--- config.mk ---
export PLATFORM = ihp-sg13g2
export DESIGN_NAME = key_set_controller_flat
export DESIGN_NICKNAME = d
export VERILOG_FILES = /design/src/rtl/key_set_controller_if.sv /design/src/rtl/key_set_controller.sv /design/src/flat_wrapper.sv
export SDC_FILE = /design/constraint.sdc
export NUM_CORES = 1
export LEC_CHECK = 0
export ABC_AREA = 1
export ABC_CLOCK_PERIOD_IN_PS = 4200
export CORE_ASPECT_RATIO = 1.25
export CORE_MARGIN = 25
export CORE_UTILIZATION = 30
export CTS_CLUSTER_DIAMETER = 80
export DETAILED_ROUTE_END_ITERATION = 8
export DONT_BUFFER_PORTS = 1
export PLACE_DENSITY = 0.49
export SLEW_MARGIN = 10
export SYNTH_ARGS = -nofsm -noshare
export SYNTH_HDL_FRONTEND = slang
export SYNTH_SLANG_ARGS = --single-unit
--- constraint.sdc ---
create_clock -name clk -period 4.2 [get_ports clk]
set_clock_uncertainty 0.2 [all_clocks]
set_input_delay 0.42 -clock clk [delete_from_list [all_inputs] [get_ports clk]]
set_output_delay 0.42 -clock clk [all_outputs]
set_load 0.1 [all_outputs]
--- src/rtl/key_set_controller_if.sv ---
// Set/adjust key bundle: raw keys in, field select and strobes out.
// master = key controller, slave = field demux side.
interface key_set_controller_if;
  logic       key_mode_n;
  logic       key_adj_n;
  logic [1:0] set;
  logic       adj_pulse_n;
  logic       mode_pulse;
  logic       editing;

  modport master (
    input  key_mode_n,
    input  key_adj_n,
    output set,
    output adj_pulse_n,
    output mode_pulse,
    output editing
  );

  modport slave (
    output key_mode_n,
    output key_adj_n,
    input  set,
    input  adj_pulse_n,
    input  mode_pulse,
    input  editing
  );
endinterface

--- src/rtl/key_set_controller.sv ---
// MODE/ADJ key front-end: sync, debounce, field select,
// adjust strobe with auto-repeat and edit timeout.
module key_set_controller #(
  parameter int DEBOUNCE_CYCLES = 20000,
  parameter int HOLD_CYCLES     = 500000,
  parameter int REPEAT_CYCLES   = 100000,
  parameter int TIMEOUT_CYCLES  = 50000000
) (
  input logic                  clk,
  input logic                  rst_n,
  key_set_controller_if.master ks
);

  localparam int DW = (DEBOUNCE_CYCLES > 1) ?
    $clog2(DEBOUNCE_CYCLES) : 1;
  localparam int AMAX = (HOLD_CYCLES > REPEAT_CYCLES) ?
    HOLD_CYCLES : REPEAT_CYCLES;
  localparam int AW = (AMAX > 1) ? $clog2(AMAX) : 1;
  localparam int TW = (TIMEOUT_CYCLES > 1) ?
    $clog2(TIMEOUT_CYCLES) : 1;

  localparam logic [DW-1:0] DB_MAX  = DW'(DEBOUNCE_CYCLES - 1);
  localparam logic [AW-1:0] HLD_MAX = AW'(HOLD_CYCLES - 1);
  localparam logic [AW-1:0] REP_MAX = AW'(REPEAT_CYCLES - 1);
  localparam logic [TW-1:0] TO_MAX  = TW'(TIMEOUT_CYCLES - 1);
  localparam bit            TO_EN   = (TIMEOUT_CYCLES != 0);

  typedef enum logic [1:0] {
    IDLE,
    HELD,
    REPEAT
  } adj_st_e;

  // index 0 = MODE, 1 = ADJ
  logic [1:0]    s1, s2, lvl, lvl_q;
  logic [DW-1:0] dcnt [2];

  always_ff @(posedge clk or negedge rst_n) begin
    if (!rst_n) begin
      s1    <= 2'b11;
      s2    <= 2'b11;
      lvl   <= 2'b11;
      lvl_q <= 2'b11;
      for (int i = 0; i < 2; i++) dcnt[i] <= '0;
    end else begin
      s1    <= {ks.key_adj_n, ks.key_mode_n};
      s2    <= s1;
      lvl_q <= lvl;
      for (int i = 0; i < 2; i++) begin
        if (s2[i] == lvl[i]) begin
          dcnt[i] <= '0;
        end else if (dcnt[i] == DB_MAX) begin
          lvl[i]  <= s2[i];
          dcnt[i] <= '0;
        end else begin
          dcnt[i] <= dcnt[i] + 1'b1;
        end
      end
    end
  end

  logic [1:0] ev;
  logic       mode_ev, adj_ev, adj_up;
  assign ev      = lvl_q & ~lvl;
  assign mode_ev = ev[0];
  assign adj_ev  = ev[1];
  assign adj_up  = lvl[1];

  adj_st_e       st, st_d;
  logic [AW-1:0] at, at_d;
  logic [TW-1:0] tcnt, tcnt_d;
  logic [1:0]    set_q, set_d;
  logic          editing_q, mode_pulse_q, adj_pulse_n_q;
  logic          fire, tmo_fire, run;

  assign run = (set_q == 2'd3);

  // a press on the timeout cycle keeps the user in edit mode
  assign tmo_fire = TO_EN && !run && (tcnt == TO_MAX) && !(|ev);

  always_comb begin
    set_d  = set_q;
    tcnt_d = tcnt + 1'b1;
    if (mode_ev)       set_d = set_q + 2'd1;
    else if (tmo_fire) set_d = 2'd3;
    if ((|ev) || run || tmo_fire) tcnt_d = '0;
  end

  always_comb begin
    st_d = st;
    at_d = at;
    fire = 1'b0;
    if (mode_ev || tmo_fire) begin
      st_d = IDLE;
      at_d = '0;
    end else begin
      unique case (st)
        IDLE: begin
          if (adj_ev && !run) begin
            fire = 1'b1;
            st_d = HELD;
            at_d = '0;
          end
        end
        HELD: begin
          if (adj_up) begin
            st_d = IDLE;
          end else if (at == HLD_MAX) begin
            fire = 1'b1;
            st_d = REPEAT;
            at_d = '0;
          end else begin
            at_d = at + 1'b1;
          end
        end
        REPEAT: begin
          if (adj_up) begin
            st_d = IDLE;
          end else if (at == REP_MAX) begin
            fire = 1'b1;
            at_d = '0;
          end else begin
            at_d = at + 1'b1;
          end
        end
        default: st_d = IDLE;
      endcase
    end
  end

  always_ff @(posedge clk or negedge rst_n) begin
    if (!rst_n) begin
      st            <= IDLE;
      at            <= '0;
      tcnt          <= '0;
      set_q         <= 2'd3;
      editing_q     <= 1'b0;
      mode_pulse_q  <= 1'b0;
      adj_pulse_n_q <= 1'b1;
    end else begin
      st            <= st_d;
      at            <= at_d;
      tcnt          <= tcnt_d;
      set_q         <= set_d;
      editing_q     <= (set_d != 2'd3);
      mode_pulse_q  <= mode_ev;
      adj_pulse_n_q <= ~fire;
    end
  end

  assign ks.set         = set_q;
  assign ks.editing     = editing_q;
  assign ks.mode_pulse  = mode_pulse_q;
  assign ks.adj_pulse_n = adj_pulse_n_q;

endmodule

--- src/flat_wrapper.sv ---
// flat-port wrapper written by rule: the top's interface ports become plain ports
module key_set_controller_flat 
#(
  parameter int DEBOUNCE_CYCLES = 20000,
  parameter int HOLD_CYCLES     = 500000,
  parameter int REPEAT_CYCLES   = 100000,
  parameter int TIMEOUT_CYCLES  = 50000000
)
  (clk, rst_n, ks_key_mode_n, ks_key_adj_n, ks_set, ks_adj_pulse_n, ks_mode_pulse, ks_editing);
  key_set_controller_if ks_i ();
  input logic clk;
  input logic rst_n;
  input wire logic [$bits(ks_i.key_mode_n)-1:0] ks_key_mode_n;
  input wire logic [$bits(ks_i.key_adj_n)-1:0] ks_key_adj_n;
  output wire logic [$bits(ks_i.set)-1:0] ks_set;
  output wire logic [$bits(ks_i.adj_pulse_n)-1:0] ks_adj_pulse_n;
  output wire logic [$bits(ks_i.mode_pulse)-1:0] ks_mode_pulse;
  output wire logic [$bits(ks_i.editing)-1:0] ks_editing;
  assign ks_i.key_mode_n = ks_key_mode_n;
  assign ks_i.key_adj_n = ks_key_adj_n;
  assign ks_set = ks_i.set;
  assign ks_adj_pulse_n = ks_i.adj_pulse_n;
  assign ks_mode_pulse = ks_i.mode_pulse;
  assign ks_editing = ks_i.editing;
  key_set_controller #(.DEBOUNCE_CYCLES(DEBOUNCE_CYCLES), .HOLD_CYCLES(HOLD_CYCLES), .REPEAT_CYCLES(REPEAT_CYCLES), .TIMEOUT_CYCLES(TIMEOUT_CYCLES)) u_core (.clk(clk), .rst_n(rst_n), .ks(ks_i));
endmodule
==> results of run 1 <==
-- flip-flops by register name, indices dropped and copies added, names as in the netlist --
| signal | count |
|---|---|
| u_core.lvl | 2 |
| u_core.s2 | 2 |
| u_core.ks.adj_pulse_n | 1 |
| u_core.st | 2 |
| u_core.at | 19 |
| u_core.tcnt | 26 |
| u_core.ks.set | 2 |
| u_core.ks.editing | 1 |
| u_core.dcnt | 30 |
| u_core.ks.mode_pulse | 1 |
| u_core.s1 | 2 |
| u_core.lvl_q | 2 |
-- timing repair --
action                     in CTS  in global routing
hold endpoints to repair        4                  0
hold buffers                    4                  0
setup endpoints to repair       0                  0
-- routing by layer --
metal	share of wire, %	vias to the layer above	GRT usage (%)
Metal5	0.10	-	0
Metal4	0.50	2	0
Metal3	46	21	6.20
Metal2	53	1399	8.64
Metal1	-	1707	-
-- critical path, delay by kind of cell (launching register included) --
| kind | cells | cell delay [ns] |
|---|---|---|
| simple gates | 6 | 0.71 |
| buf+inv | 4 | 0.68 |
| flops | 1 | 0.24 |
| compound gates | 1 | 0.24 |
-- metrics by stage --
stage / cell area (µm²) / worst slack, ns
floorplan: 7600 / 2.40
global placement: 7630 / 1.97
detailed placement: 7630 / 1.98
CTS: 8480 / 1.97
global route: 8480 / 1.73
finish: 8480 / 2.02
-- path summary, 6_finish.rpt --
kind	slack (ns)	start	end
min in group clk	0.05	u_core.lvl[0]$_DFFE_PN1P_	u_core.lvl_q[0]$_DFF_PN1_
min	0.04	rst_n	u_core.dcnt[19]$_DFF_PN0_
max reg2reg	2.02	u_core.tcnt[19]$_DFF_PN0_	u_core.tcnt[7]$_DFF_PN0_
max in group asynchronous	3.69	rst_n	u_core.dcnt[2]$_DFF_PN0_
min reg2reg	0.05	u_core.lvl[0]$_DFFE_PN1P_	u_core.lvl_q[0]$_DFF_PN1_
max	2.02	u_core.tcnt[19]$_DFF_PN0_	u_core.tcnt[7]$_DFF_PN0_
-- kinds of logic (layout without fill, tap and decap cells) --
group,Yosys count,count (layout)
mux,1,1
buf+inv,88,119
compound gates,39,39
simple gates,268,268
flops,90,90
xor+xnor,3,3
-- synth_stat cells, drive strengths merged --
cell,number,area (µm²)
buf,4,29.0
and3,4,50.8
nor4,5,54.4
o21ai,8,72.6
a21oi,25,227
a221oi,1,14.5
nor2b,13,122
or4,1,14.5
nand3b,1,12.7
nor2,86,628
dfrbpq,90,4410
nand2b,4,36.3
a21o,1,12.7
nand2,59,432
a22oi,4,43.4
xnor2,1,14.5
nand4,9,98.0
nand3,13,118
and2,3,27.2
xor2,2,29.0
nor3,70,679
mux2,1,18.1
inv,84,457
-- cell type report --
class / count / area (µm²)
inverter: 84 / 457
fill: 1608 / 16100
timing repair buffer: 12 / 123
sequential: 90 / 4410
clock buffer: 17 / 749
clock inverter: 6 / 32.7
multi-input combinational: 311 / 2700
-- power by group through the flow --
stage	clock, µW	combinational [µW]	sequential [µW]
2_1_floorplan	0	4.83	1180
3_3_place_gp	0	6.74	1180
3_5_place_dp	0	6.76	1180
4_1_cts	863	9.03	1170
5_1_grt	895	10.1	1170
6_report	843	8.80	1170
==> results.md, run 1 <==
- The power density of the placed cells is 238 mW/mm².
- The TritonCTS clock tree is built.
- The worst relative slew slack is 81.8%.
- After clock tree synthesis, the clock-pin slew on the worst setup and hold paths is 0.03 ns.
- Setup repair after global routing left no endpoint under its margin.
- In this run switching power makes up approximately 14% of total power.
- The number of endpoints failing setup at the final stage is 0.
- The root cell of the clock tree is buf_8.
- Static timing analysis puts the maximum clock frequency at 458 MHz.
- In this run the deepest clock path goes through 2 buffers.
- The number of sinks on the clock net is 90.
- The total number of nets in the final design is 520.
- The library cells used most frequently in the layout, excluding fill and tap cells, are inv_1 (90), dfrbpq_1 (90), nor2_1 (85).
- After synthesis the cells add up to ~0.0076 mm².
- The average cell area after synthesis is 15.5 µm².
- The post-synthesis cell count is 489.
- Detailed routing placed a total of 55 µm of wire on Metal4.
- The number of distinct standard cells referenced by the synthesized netlist is 27.
- The via count of the first global-routing pass came to 3270.
- At the pin with the least slew margin, the transition time is approximately 0.46 ns.
- The internal cell power is 1740 µW.
- The worst setup path is launched from a register.
- Along the worst path, the maximum fanout reaches 8.
- The share of synthesized area occupied by flip-flops and latches is 58.0%.
- The detailed-routing iteration count for the pre-antenna-repair pass is 4.
- The cell with the biggest individual delay on the critical path is dfrbpq_1.
- The wire length on Metal2 is 5.87 mm.
- The fraction of power consumed by the clock network is 41.8%.
- The finished layout holds 520 standard cells, fillers aside.
- The synthesized netlist devotes 29.9% of its cell area to simple gates.
- The largest family of logic cells by synthesized area is simple AND/OR/NAND/NOR gates.
- The post-route netlist has 5.00% of its cells at a drive strength greater than 1.
- The portion of netlist area occupied by mux cells is 0.239%.
- The die is 228 µm tall.
- The final hold violation count is 0.
- The synthesis-to-layout area growth is 11.5%.
- For this run, the number of Yosys warnings is 1.
- After detailed routing, the Metal3 layer carries 5.04 mm of wire.
- For this configuration, the core starts out at a cell density of 30.9%.
- The maximum level of the CTS H-tree is 4.
- Across every metal layer, demand over resource in global routing totals under 10%.
- The number of port buffers is 0.
- The number of setup buffers added after CTS is 0.
- The total via count in the routed design is 3129.
- The die area is 0.0438 mm².
- Per report_power, the combinational group accounts for 0.4% of the total.
- The number of max-slew violations in the final report is 0.
- The later pin in the worst-skew pair is clocked with a latency of 0.30 ns.
- Hold timing on the final database bottoms out at a slack of approximately 0.043 ns.
- The DRC violation count after routing is 0.
- The synthesized flop and latch total is 90.
- Across the run, the number of max-cap violations was 0.
- The first routing iteration left 161 violations.
- The routability congestion estimate from global placement is roughly 0.47.
- The final antenna diode count is 0.
- The class of the worst hold path is in2async.
- The kind of capture point of the worst setup path is a register.
- The largest net degree at the start of global routing is 91.
- Walking the worst path, the cells encountered are nand2_1 -> nor3_1 -> nand4_1 -> nor4_1 -> a21oi_1 -> inv_1 -> nor2_1 -> inv_1 -> buf_1 -> buf_1 -> nor3_1.
- The max-fanout violation count is 1.
- The worst path needs 2.18 ns of the cycle, external delays included.
- The leakage power is 1.04 µW.
- The die span in x is 192 µm.
- The final reports fail on fanout limit.
- The utilization after layout is 34.4%.
- The global-route wire length before repair is around 19 mm.
- In this run the core area contains 46 standard-cell rows.
- After legalization and detailed placement, the total HPWL measured 7.59 mm.
- The detail-routed via count per cell is 6.02.
- Wires add up to 11.0 mm.
- The data arrival time at the worst-slack endpoint is between 2 and 2.5 ns.
- The count of nets left with antenna violations once routing finished came out at 0.
- The number of gates given a new drive strength after cts is 0.
- Pin placement for this block handled 9 I/O pins.
- Global routing finished with a remaining overflow of 0.
- After floorplanning, the core was sized to cover 0.0246 mm².
- After Yosys synthesis, XOR and XNOR cells account for 0.573% of the synthesized area.
- The critical setup path kind is reg2reg.
- The run finished, with violations left.
- The final cycle utilization of the critical path is between 50 and 60%.
- The maximum VDD drop is about 0.0025 V.
- The synthesized netlist devotes 4.87% of its cell area to compound gates.
- After detailed routing, the average wire length per cell comes to roughly 21 µm.
- The number of antenna violations at the first check in global routing is 0.
- The design draws 2020 µW.
- The critical path's largest stage delay is approximately 0.24 ns.
- During tapcell insertion the tool placed 0 well taps.
- In this run the power spent charging and discharging nets is around 270 µW.
- The net count of the mapped netlist is 493.
- The critical path required time is 4.18 ns.
- The number of cells on the worst reg-to-reg path is 11.
- The share of power burned in registers is between 50% and 60%.
- In this run, CTS created clock tree buffers numbering 17.
- The number of placed instances, taps included, is 493.
- The sum of negative setup slack is 0 ns.
No activity file was read; power rests on OpenSTA's default activity.
==> inputs of run 2 (changes only) <==
--- a/config.mk
+++ b/config.mk
@@ -6,7 +6,7 @@
 export NUM_CORES = 1
 export LEC_CHECK = 0
 export ABC_AREA = 1
-export ABC_CLOCK_PERIOD_IN_PS = 4200
+export ABC_CLOCK_PERIOD_IN_PS = 2200
 export CORE_ASPECT_RATIO = 1.25
 export CORE_MARGIN = 25
 export CORE_UTILIZATION = 30
==> constraint.sdc (replaced) <==
create_clock -name clk -period 2.2 [get_ports clk]
set_clock_uncertainty 0.2 [all_clocks]
set_input_delay 0.22 -clock clk [delete_from_list [all_inputs] [get_ports clk]]
set_output_delay 0.22 -clock clk [all_outputs]
set_load 0.1 [all_outputs]
==> run 2 against run 1 <==
Against the previous run: die area is the same; sequential share of layout area shrank 0.78 points; core utilization up 0.52 points; largest cell class unchanged; cell area grew 1.5%; largest power group unchanged; the flow still finishes with violations (fanout limit).
==> results.md, run 2 (synthesized netlist as in run 1, its figures left out) <==
- The run finished, with violations left.
- The final reports fail on fanout limit.
- The number of endpoints failing setup at the final stage is 0.
- For this design the top-level I/O count stands at 9.
- The sum of negative setup slack is 0 ns.
- The utilization after layout is 34.9%.
- The total number of nets in the final design is 527.
- The Metal3 wirelength from detailed routing is between 4 and 5 mm.
- The cell with the biggest individual delay on the critical path is dfrbpq_1.
- The maximum level of the CTS H-tree is 4.
- The number of cells after detailed placement is 495.
- The longest clock path from root to sink contains 2 buffers.
- For this run, the detailed router's first-pass iteration total came to 4.
- At the later pin of the worst-skew pair, clock insertion delay measures 0.29 ns.
- After clock tree synthesis, the clock-pin slew on the worst setup and hold paths is about 0.030 ns.
- The count of buffers added on input and output ports is 0.
- The clock drives 90 sinks.
- The maximum VDD drop is around 0.0026 V.
- The detail-routed via count per cell is 5.98.
- The height of the die is approximately 230 µm.
- Along the worst path, the maximum fanout reaches 7.
- The critical path's largest stage delay is 0.20 ns.
- The first global-routing pass estimated ~19 mm of wire.
- The worst relative slew slack is about three quarters.
- The largest net degree at the start of global routing is 91.
- OpenSTA, run right after detailed placement, puts the worst setup slack at between 0.1 and 0.15 ns.
- Compared with the post-synthesis result, the final layout area differs by 13.2%.
- From left edge to right edge, the die measures 192 µm.
- Of the cells placed in the final design, the portion with a size suffix greater than 1 is 6.64%.
- The net switching share of the total power is 13.9%.
- The average detailed-routed wire length per instance is 21.2 µm.
- After layout, the design draws a total of 3870 µW.
- The via count of the first global-routing pass is 3272.
- Traced cell by cell, the critical path runs through nand2_2 -> nor3_2 -> nand4_1 -> nor3_2 -> nand3_1 -> nor3_2 -> nand3_1 -> buf_4 -> nor3_2 -> nand2_1 -> nand2_1 -> a21oi_1.
- In this run the power density over the cells is between 400 and 500 mW/mm².
- Counting stages on the worst path, the most repeated cell is nor3_2.
- The fraction of power consumed by the clock network is 41.4%.
- The class of the worst hold path is reg2reg.
- At the pin with the least slew margin, the transition time is roughly 0.64 ns.
- In the final layout, the registers with the most flip-flops are u_core.dcnt (30), u_core.tcnt (26), u_core.at (19).
- For this block, the initial DRC count from the detailed router was 117.
- The worst path needs 1.97 ns of the cycle, external delays included.
- The worst setup path is launched from a register.
- The global router's overall resource usage is 3.64%.
- The reported net switching power is 539 µW.
- The die covers 0.0438 mm².
- The leakage power is 1.04 µW.
- STA classifies the critical path endpoint as a register.
- The register with the highest flop count is u_core.dcnt.
- TritonCTS built the clock tree.
- The fmax is between 500 and 600 MHz.
- The region available for standard cell placement spans around 0.025 mm².
- Dividing the final minimum period by the clock period gives 89.8%.
- For this run, the number of standard cells in the final layout without fillers is 527.
- The number of antenna violations at the first check in global routing is 0.
- The wire length on Metal2 is 6.22 mm.
- Detailed routing placed a total of approximately 90 µm of wire on Metal4.
- The final hold violation count is 0.
- The number of max-slew violations in the final report came to 0.
- The max-fanout violation count is 3.
- The DRC violation count after routing is 0.
- The congestion estimate from routability-driven global placement came to 0.469.
- The clock buffer count from CTS is 17.
- In this run, flip-flops and latches consume approximately 57% of the power.
- In the layout the commonest cells are inv_1 (90), dfrbpq_1 (90), nor2_1 (83).
- The detail route stage leaves a number of antenna-violating nets equal to 0.
- The total via count in the routed design is 3149.
- The root cell of the clock tree is buf_8.
- The fraction of power consumed by combinational cells is 1.1%.
- The critical path required time is 2.17 ns.
- Cell internal power was estimated by the tool at 3330 µW.
- Wires add up to about 11 mm.
- Across the placement rows, the number of tap cells is 0.
- The post-layout worst setup margin is 0.225 ns.
- The HPWL after detailed placement is ~7.7 mm.
- The register with the most flip-flops in the layout has 30 of them.
- For this configuration, the core starts out at a cell density of between 30 and 40%.
- The remaining global-route overflow is 0.
- The data arrival time at the worst-slack endpoint is roughly 1.9 ns.
- The critical setup path kind is reg2reg.
- The floorplan has 46 rows.
- The number of max-capacitance violations reported is 0.
- 0 antenna diodes ended up in the layout.
==> run 2: cell types whose count changed in the layout (fill, tap and decap cells not counted), moves of 2 or more <==
cell / previous run / this run
nor2_2: 1 / 3
nor2b_1: 12 / 9
buf_1: 8 / 11
nor2_1: 85 / 83
nor2b_2: 1 / 4
==> run 2: layout make-up <==
| class | instances | area (µm²) |
|---|---|---|
| Multi-Input combinational cell | 311 | 2730 |
| Inverter | 84 | 457 |
| Timing Repair Buffer | 19 | 230 |
| Clock buffer | 17 | 749 |
| Clock inverter | 6 | 32.7 |
| Fill cell | 1572 | 16000 |
| Sequential cell | 90 | 4410 |
==> run 2: critical path, delay by kind of cell, from the launching register on <==
kind | cells | cell delay (ns)
buf+inv | 1 | 0.10
flops | 1 | 0.20
simple gates | 10 | 1.29
compound gates | 1 | 0.06
==> run 2: metrics by stage <==
step           hold WS, ns  cell area, µm²
2_1_floorplan      -0.0164            7600
3_3_place_gp       -0.0161            7640
3_5_place_dp       -0.0158            7640
4_1_cts            -0.0917            8490
5_1_grt             0.0565            8600
6_report            0.0450            8600
==> run 2: path summary, 6_finish.rpt <==
path                                           start                         to  slack, ns  cells past startpoint
max                         u_core.tcnt[0]$_DFF_PN0_  u_core.tcnt[22]$_DFF_PN0_       0.23                     12
min                        u_core.lvl[0]$_DFFE_PN1P_  u_core.lvl_q[0]$_DFF_PN1_       0.05                      0
max reg2reg                 u_core.tcnt[0]$_DFF_PN0_  u_core.tcnt[22]$_DFF_PN0_       0.23                     12
min reg2reg                u_core.lvl[0]$_DFFE_PN1P_  u_core.lvl_q[0]$_DFF_PN1_       0.05                      0
max in group asynchronous                      rst_n   u_core.at[3]$_DFFE_PN0P_       0.79                      2
min in group asynchronous                      rst_n  u_core.at[18]$_DFFE_PN0P_       0.79                      1
==> run 2: power by group through the flow <==
stage | registers, µW | clock network (µW) | logic [µW]
floorplan | 2250 | 0 | 9.19
global placement | 2250 | 0 | 12.6
detailed placement | 2250 | 0 | 13.0
CTS | 2230 | 1640 | 17.2
global route | 2230 | 1700 | 49.3
finish | 2230 | 1600 | 43.1
==> run 2: what timing repair did <==
action                                  in CTS  in global routing
hold endpoints to repair                    94                 72
setup buffers                                0                  3
endpoints found under the setup margin       0                 10
gates resized for setup                      0                  6
hold buffers                                 4                  2
==> run 2: routing by layer <==
| layer | up-vias | share of wire, % | global-route usage, % |
|---|---|---|---|
| Metal1 | 1722 | - | - |
| Metal2 | 1402 | 56 | 8.64 |
| Metal3 | 25 | 43 | 6.16 |
| Metal4 | 0 | 0.81 | 0 |
| Metal5 | - | 0 | 0 |
==> inputs of run 3 (changes only) <==
--- a/config.mk
+++ b/config.mk
@@ -7,13 +7,16 @@
 export LEC_CHECK = 0
 export ABC_AREA = 1
 export ABC_CLOCK_PERIOD_IN_PS = 2200
+export CAP_MARGIN = 20
 export CORE_ASPECT_RATIO = 1.25
 export CORE_MARGIN = 25
 export CORE_UTILIZATION = 30
 export CTS_CLUSTER_DIAMETER = 80
 export DETAILED_ROUTE_END_ITERATION = 8
 export DONT_BUFFER_PORTS = 1
+export HOLD_SLACK_MARGIN = 0.15
 export PLACE_DENSITY = 0.49
+export SETUP_SLACK_MARGIN = 0.5
 export SLEW_MARGIN = 10
 export SYNTH_ARGS = -nofsm -noshare
 export SYNTH_HDL_FRONTEND = slang
==> run 3 against run 2 <==
Against the previous run: routed wire length grew 28%; the flow finishes with violations (hold timing, fanout limit); sequential cell count unchanged; critical path depth rose by 8; highest routed layer is now Metal5.
==> results.md, run 3 (synthesized netlist as in run 1, its figures left out) <==
- The power density of the placed cells is 353 mW/mm².
- Detailed placement ended at an HPWL of 7.86 mm.
- The final antenna diode count is 0.
- In this design, the stage delay of the slowest critical-path cell is 0.19 ns.
- The die covers 0.0438 mm².
- The slew at the pin closest to its max-slew limit is 0.458 ns.
- The routed length on Metal4 is 429 µm.
- The average detailed-routed wire length per instance is 20.8 µm.
- The H-tree generated during clock tree synthesis spans 4 levels.
- The max-fanout violation count is 1.
- The fmax is 508 MHz.
- Setup repair after global routing could not meet its margin everywhere.
- The number of antenna violations at the first check in global routing is 0.
- The worst-case IR drop observed on VDD is 0.00654 V.
- The tightest hold margin is -0.168 ns.
- The cell repeated most along the worst path is buf_1.
- The worst setup path is of the reg2reg kind.
- The worst pin sits at a relative slew slack of approximately four fifths.
- The number of standard-cell rows in the floorplan is 46.
- The insertion delay to the later sink of the worst-skew pair is roughly 0.29 ns.
- Before antenna repair, the detailed router went through 4 iterations.
- The synthesis-to-layout area growth is 43.8%.
- The sum of negative setup slack is 0 ns.
- The class of the worst hold path is in2async.
- Setup violations remaining at the end of the flow were counted as 0.
- Once the floorplan was initialized, standard cells occupied between 30% and 40% of the core.
- In the layout the commonest cells are dlygate4sd3_1 (80), dfrbpq_1 (78), inv_1 (72), buf_1 (72), nor2_1 (70).
- The Metal3 wirelength from detailed routing is roughly 5.5 mm.
- The detail-routed via count per cell is ~5.5.
- The final-layout fill cell count is 1487.
- The largest individual stage delay along the critical path comes from the cell dfrbpq_2.
- Measured on the finished design, the core utilization comes to between 40 and 50%.
- The cell sitting at the root of the clock tree is a buf_8.
- The routed design could run at a clock period as short as 1.97 ns.
- In the final layout, the registers with the most flip-flops are u_core.dcnt (30), u_core.tcnt (26), u_core.at (19).
- The largest net degree at the start of global routing is 91.
- The global router's overall resource usage is 4.39%.
- For the worst setup path, the data arrival time is a little under 2 ns.
- The multi-input combinational cell area is 0.00303 mm².
- The flow inserted 0 tap cells.
- The most common library cell in the layout ignoring fill and taps is dlygate4sd3_1.
- Registers take 0.00443 mm².
- Routability-driven placement finished with a final weighted congestion of between 0.4 and 0.5.
- The TritonCTS clock tree is built.
- The checks that failed: hold timing, fanout limit.
- The number of max-slew violations in the final report is 0.
- The final hold violation count is 90.
- The pre-CTS worst setup slack is 0.147 ns.
- In this run, post-CTS hold repair placed 80 buffers.
- The clock input transition at the sequential cells of the worst setup and hold paths is roughly 0.030 ns.
- The maximum buffer depth of the clock tree is 2.
- For this design the static power due to leakage is around 0.93 µW.
- The critical path goes through nand2_2 -> nor3_2 -> nand4_1 -> buf_2 -> nor3_2 -> buf_1 -> buf_1 -> buf_1 -> buf_1 -> buf_1 -> buf_2 -> buf_2 -> buf_1 -> buf_1 -> buf_1 -> buf_1 -> buf_1 -> buf_2 -> buf_1 -> nor3_2.
- The number of max-capacitance violations reported is 0.
- The clock buffer count from CTS is 17.
- The type of origin of the critical path is a register.
- The final cycle utilization of the critical path is 89.5%.
- After detailed routing, the wire length on Metal2 is 8.30 mm.
- The violation count after the first detailed-routing iteration is 168.
- The total overflow left after global routing is 0.
- Clock tree synthesis found a total of 90 sinks.
- The DRC violation count after routing is 0.
- The first global-routing pass estimated 22.6 mm of wire.
- The total via count in the routed design is 3811.
- The critical path required time is around 2.2 ns.
- The height of the die is 228 µm.
- The register with the most flip-flops in the layout has 30 of them.
- The run finished, with violations left.
- The maximum fanout along the worst path is 2.
- The kind of capture point of the worst setup path is a register.
- The post-layout worst setup margin is roughly 0.23 ns.
- The via count of the first global-routing pass was 3857.
- The count of nets left with antenna violations after detail routing is 0.
- The floorplan step set the die width to 192 µm.
- The total area inside the core boundary comes to 0.0246 mm².
- The total wire length after detailed routing is roughly 14 mm.
- The register with the highest flop count is u_core.dcnt.
- The share of cells above drive strength 1 is 22.6%.
- The total number of nets in the final design is around 700.
- In this run the tool buffered the top-level ports with 0 buffer cells.
- Pin placement for this block handled 9 I/O pins.
run 3: critical path: cells and delay by family (launching register included):
kind / cells / cell delay [ns]
buffers and inverters: 15 / 1.06
flip-flops: 1 / 0.19
AND/OR/NAND/NOR: 5 / 0.39
run 3: path summary, 6_finish.rpt:
kind	start	to	slack, ns	cells after the start
max	u_core.tcnt[1]$_DFF_PN0_	u_core.tcnt[8]$_DFF_PN0_	0.23	20
min	rst_n	u_core.tcnt[3]$_DFF_PN0_	-0.17	0
max in group asynchronous	rst_n	u_core.lvl[0]$_DFFE_PN1P_	1.91	0
min in group clk	u_core.at[11]$_DFFE_PN0P_	u_core.at[12]$_DFFE_PN0P_	0.14	2
max reg2reg	u_core.tcnt[1]$_DFF_PN0_	u_core.tcnt[8]$_DFF_PN0_	0.23	20
min reg2reg	u_core.at[11]$_DFFE_PN0P_	u_core.at[12]$_DFFE_PN0P_	0.14	2
run 3: area by class of cell:
class,count,share of cell area (%)
timing repair buffer,179,20.0
sequential,90,40.6
clock inverter,6,0.299
multi-input combinational,311,27.8
clock buffer,17,6.86
inverter,84,4.55
run 3: per-stage QoR:
step | cells | power [µW] | area (µm²)
2_1_floorplan | 489 | 2260 | 7640
3_3_place_gp | 496 | 2260 | 7690
3_5_place_dp | 496 | 2260 | 7690
4_1_cts | 647 | 3890 | 10200
5_1_grt | 687 | 3950 | 10900
6_report | 687 | 3850 | 10900
run 3: repair_timing:
| action | 4_1_cts | 5_1_grt |
|---|---|---|
| hold endpoints to repair | 163 | 90 |
| endpoints found under the setup margin | 53 | 59 |
| gates resized for setup | 36 | 86 |
| pin swaps | 21 | 30 |
| setup buffers | 48 | 40 |
run 3: report_power, final:
group / internal (µW) / switching [µW] / total (µW)
Sequential: 2230 / 3.36 / 2230
Combinational: 19.9 / 11.6 / 31.6
Clock: 1100 / 498 / 1590
run 3: metal layers:
metal   global-route usage (%)  up-vias  part of all wire [%]
Metal1                       -     2046                     -
Metal5                       0        -                 0.035
Metal3                    6.45       73                    39
Metal4                  0.0509        2                   3.0
Metal2                    11.6     1690                    58
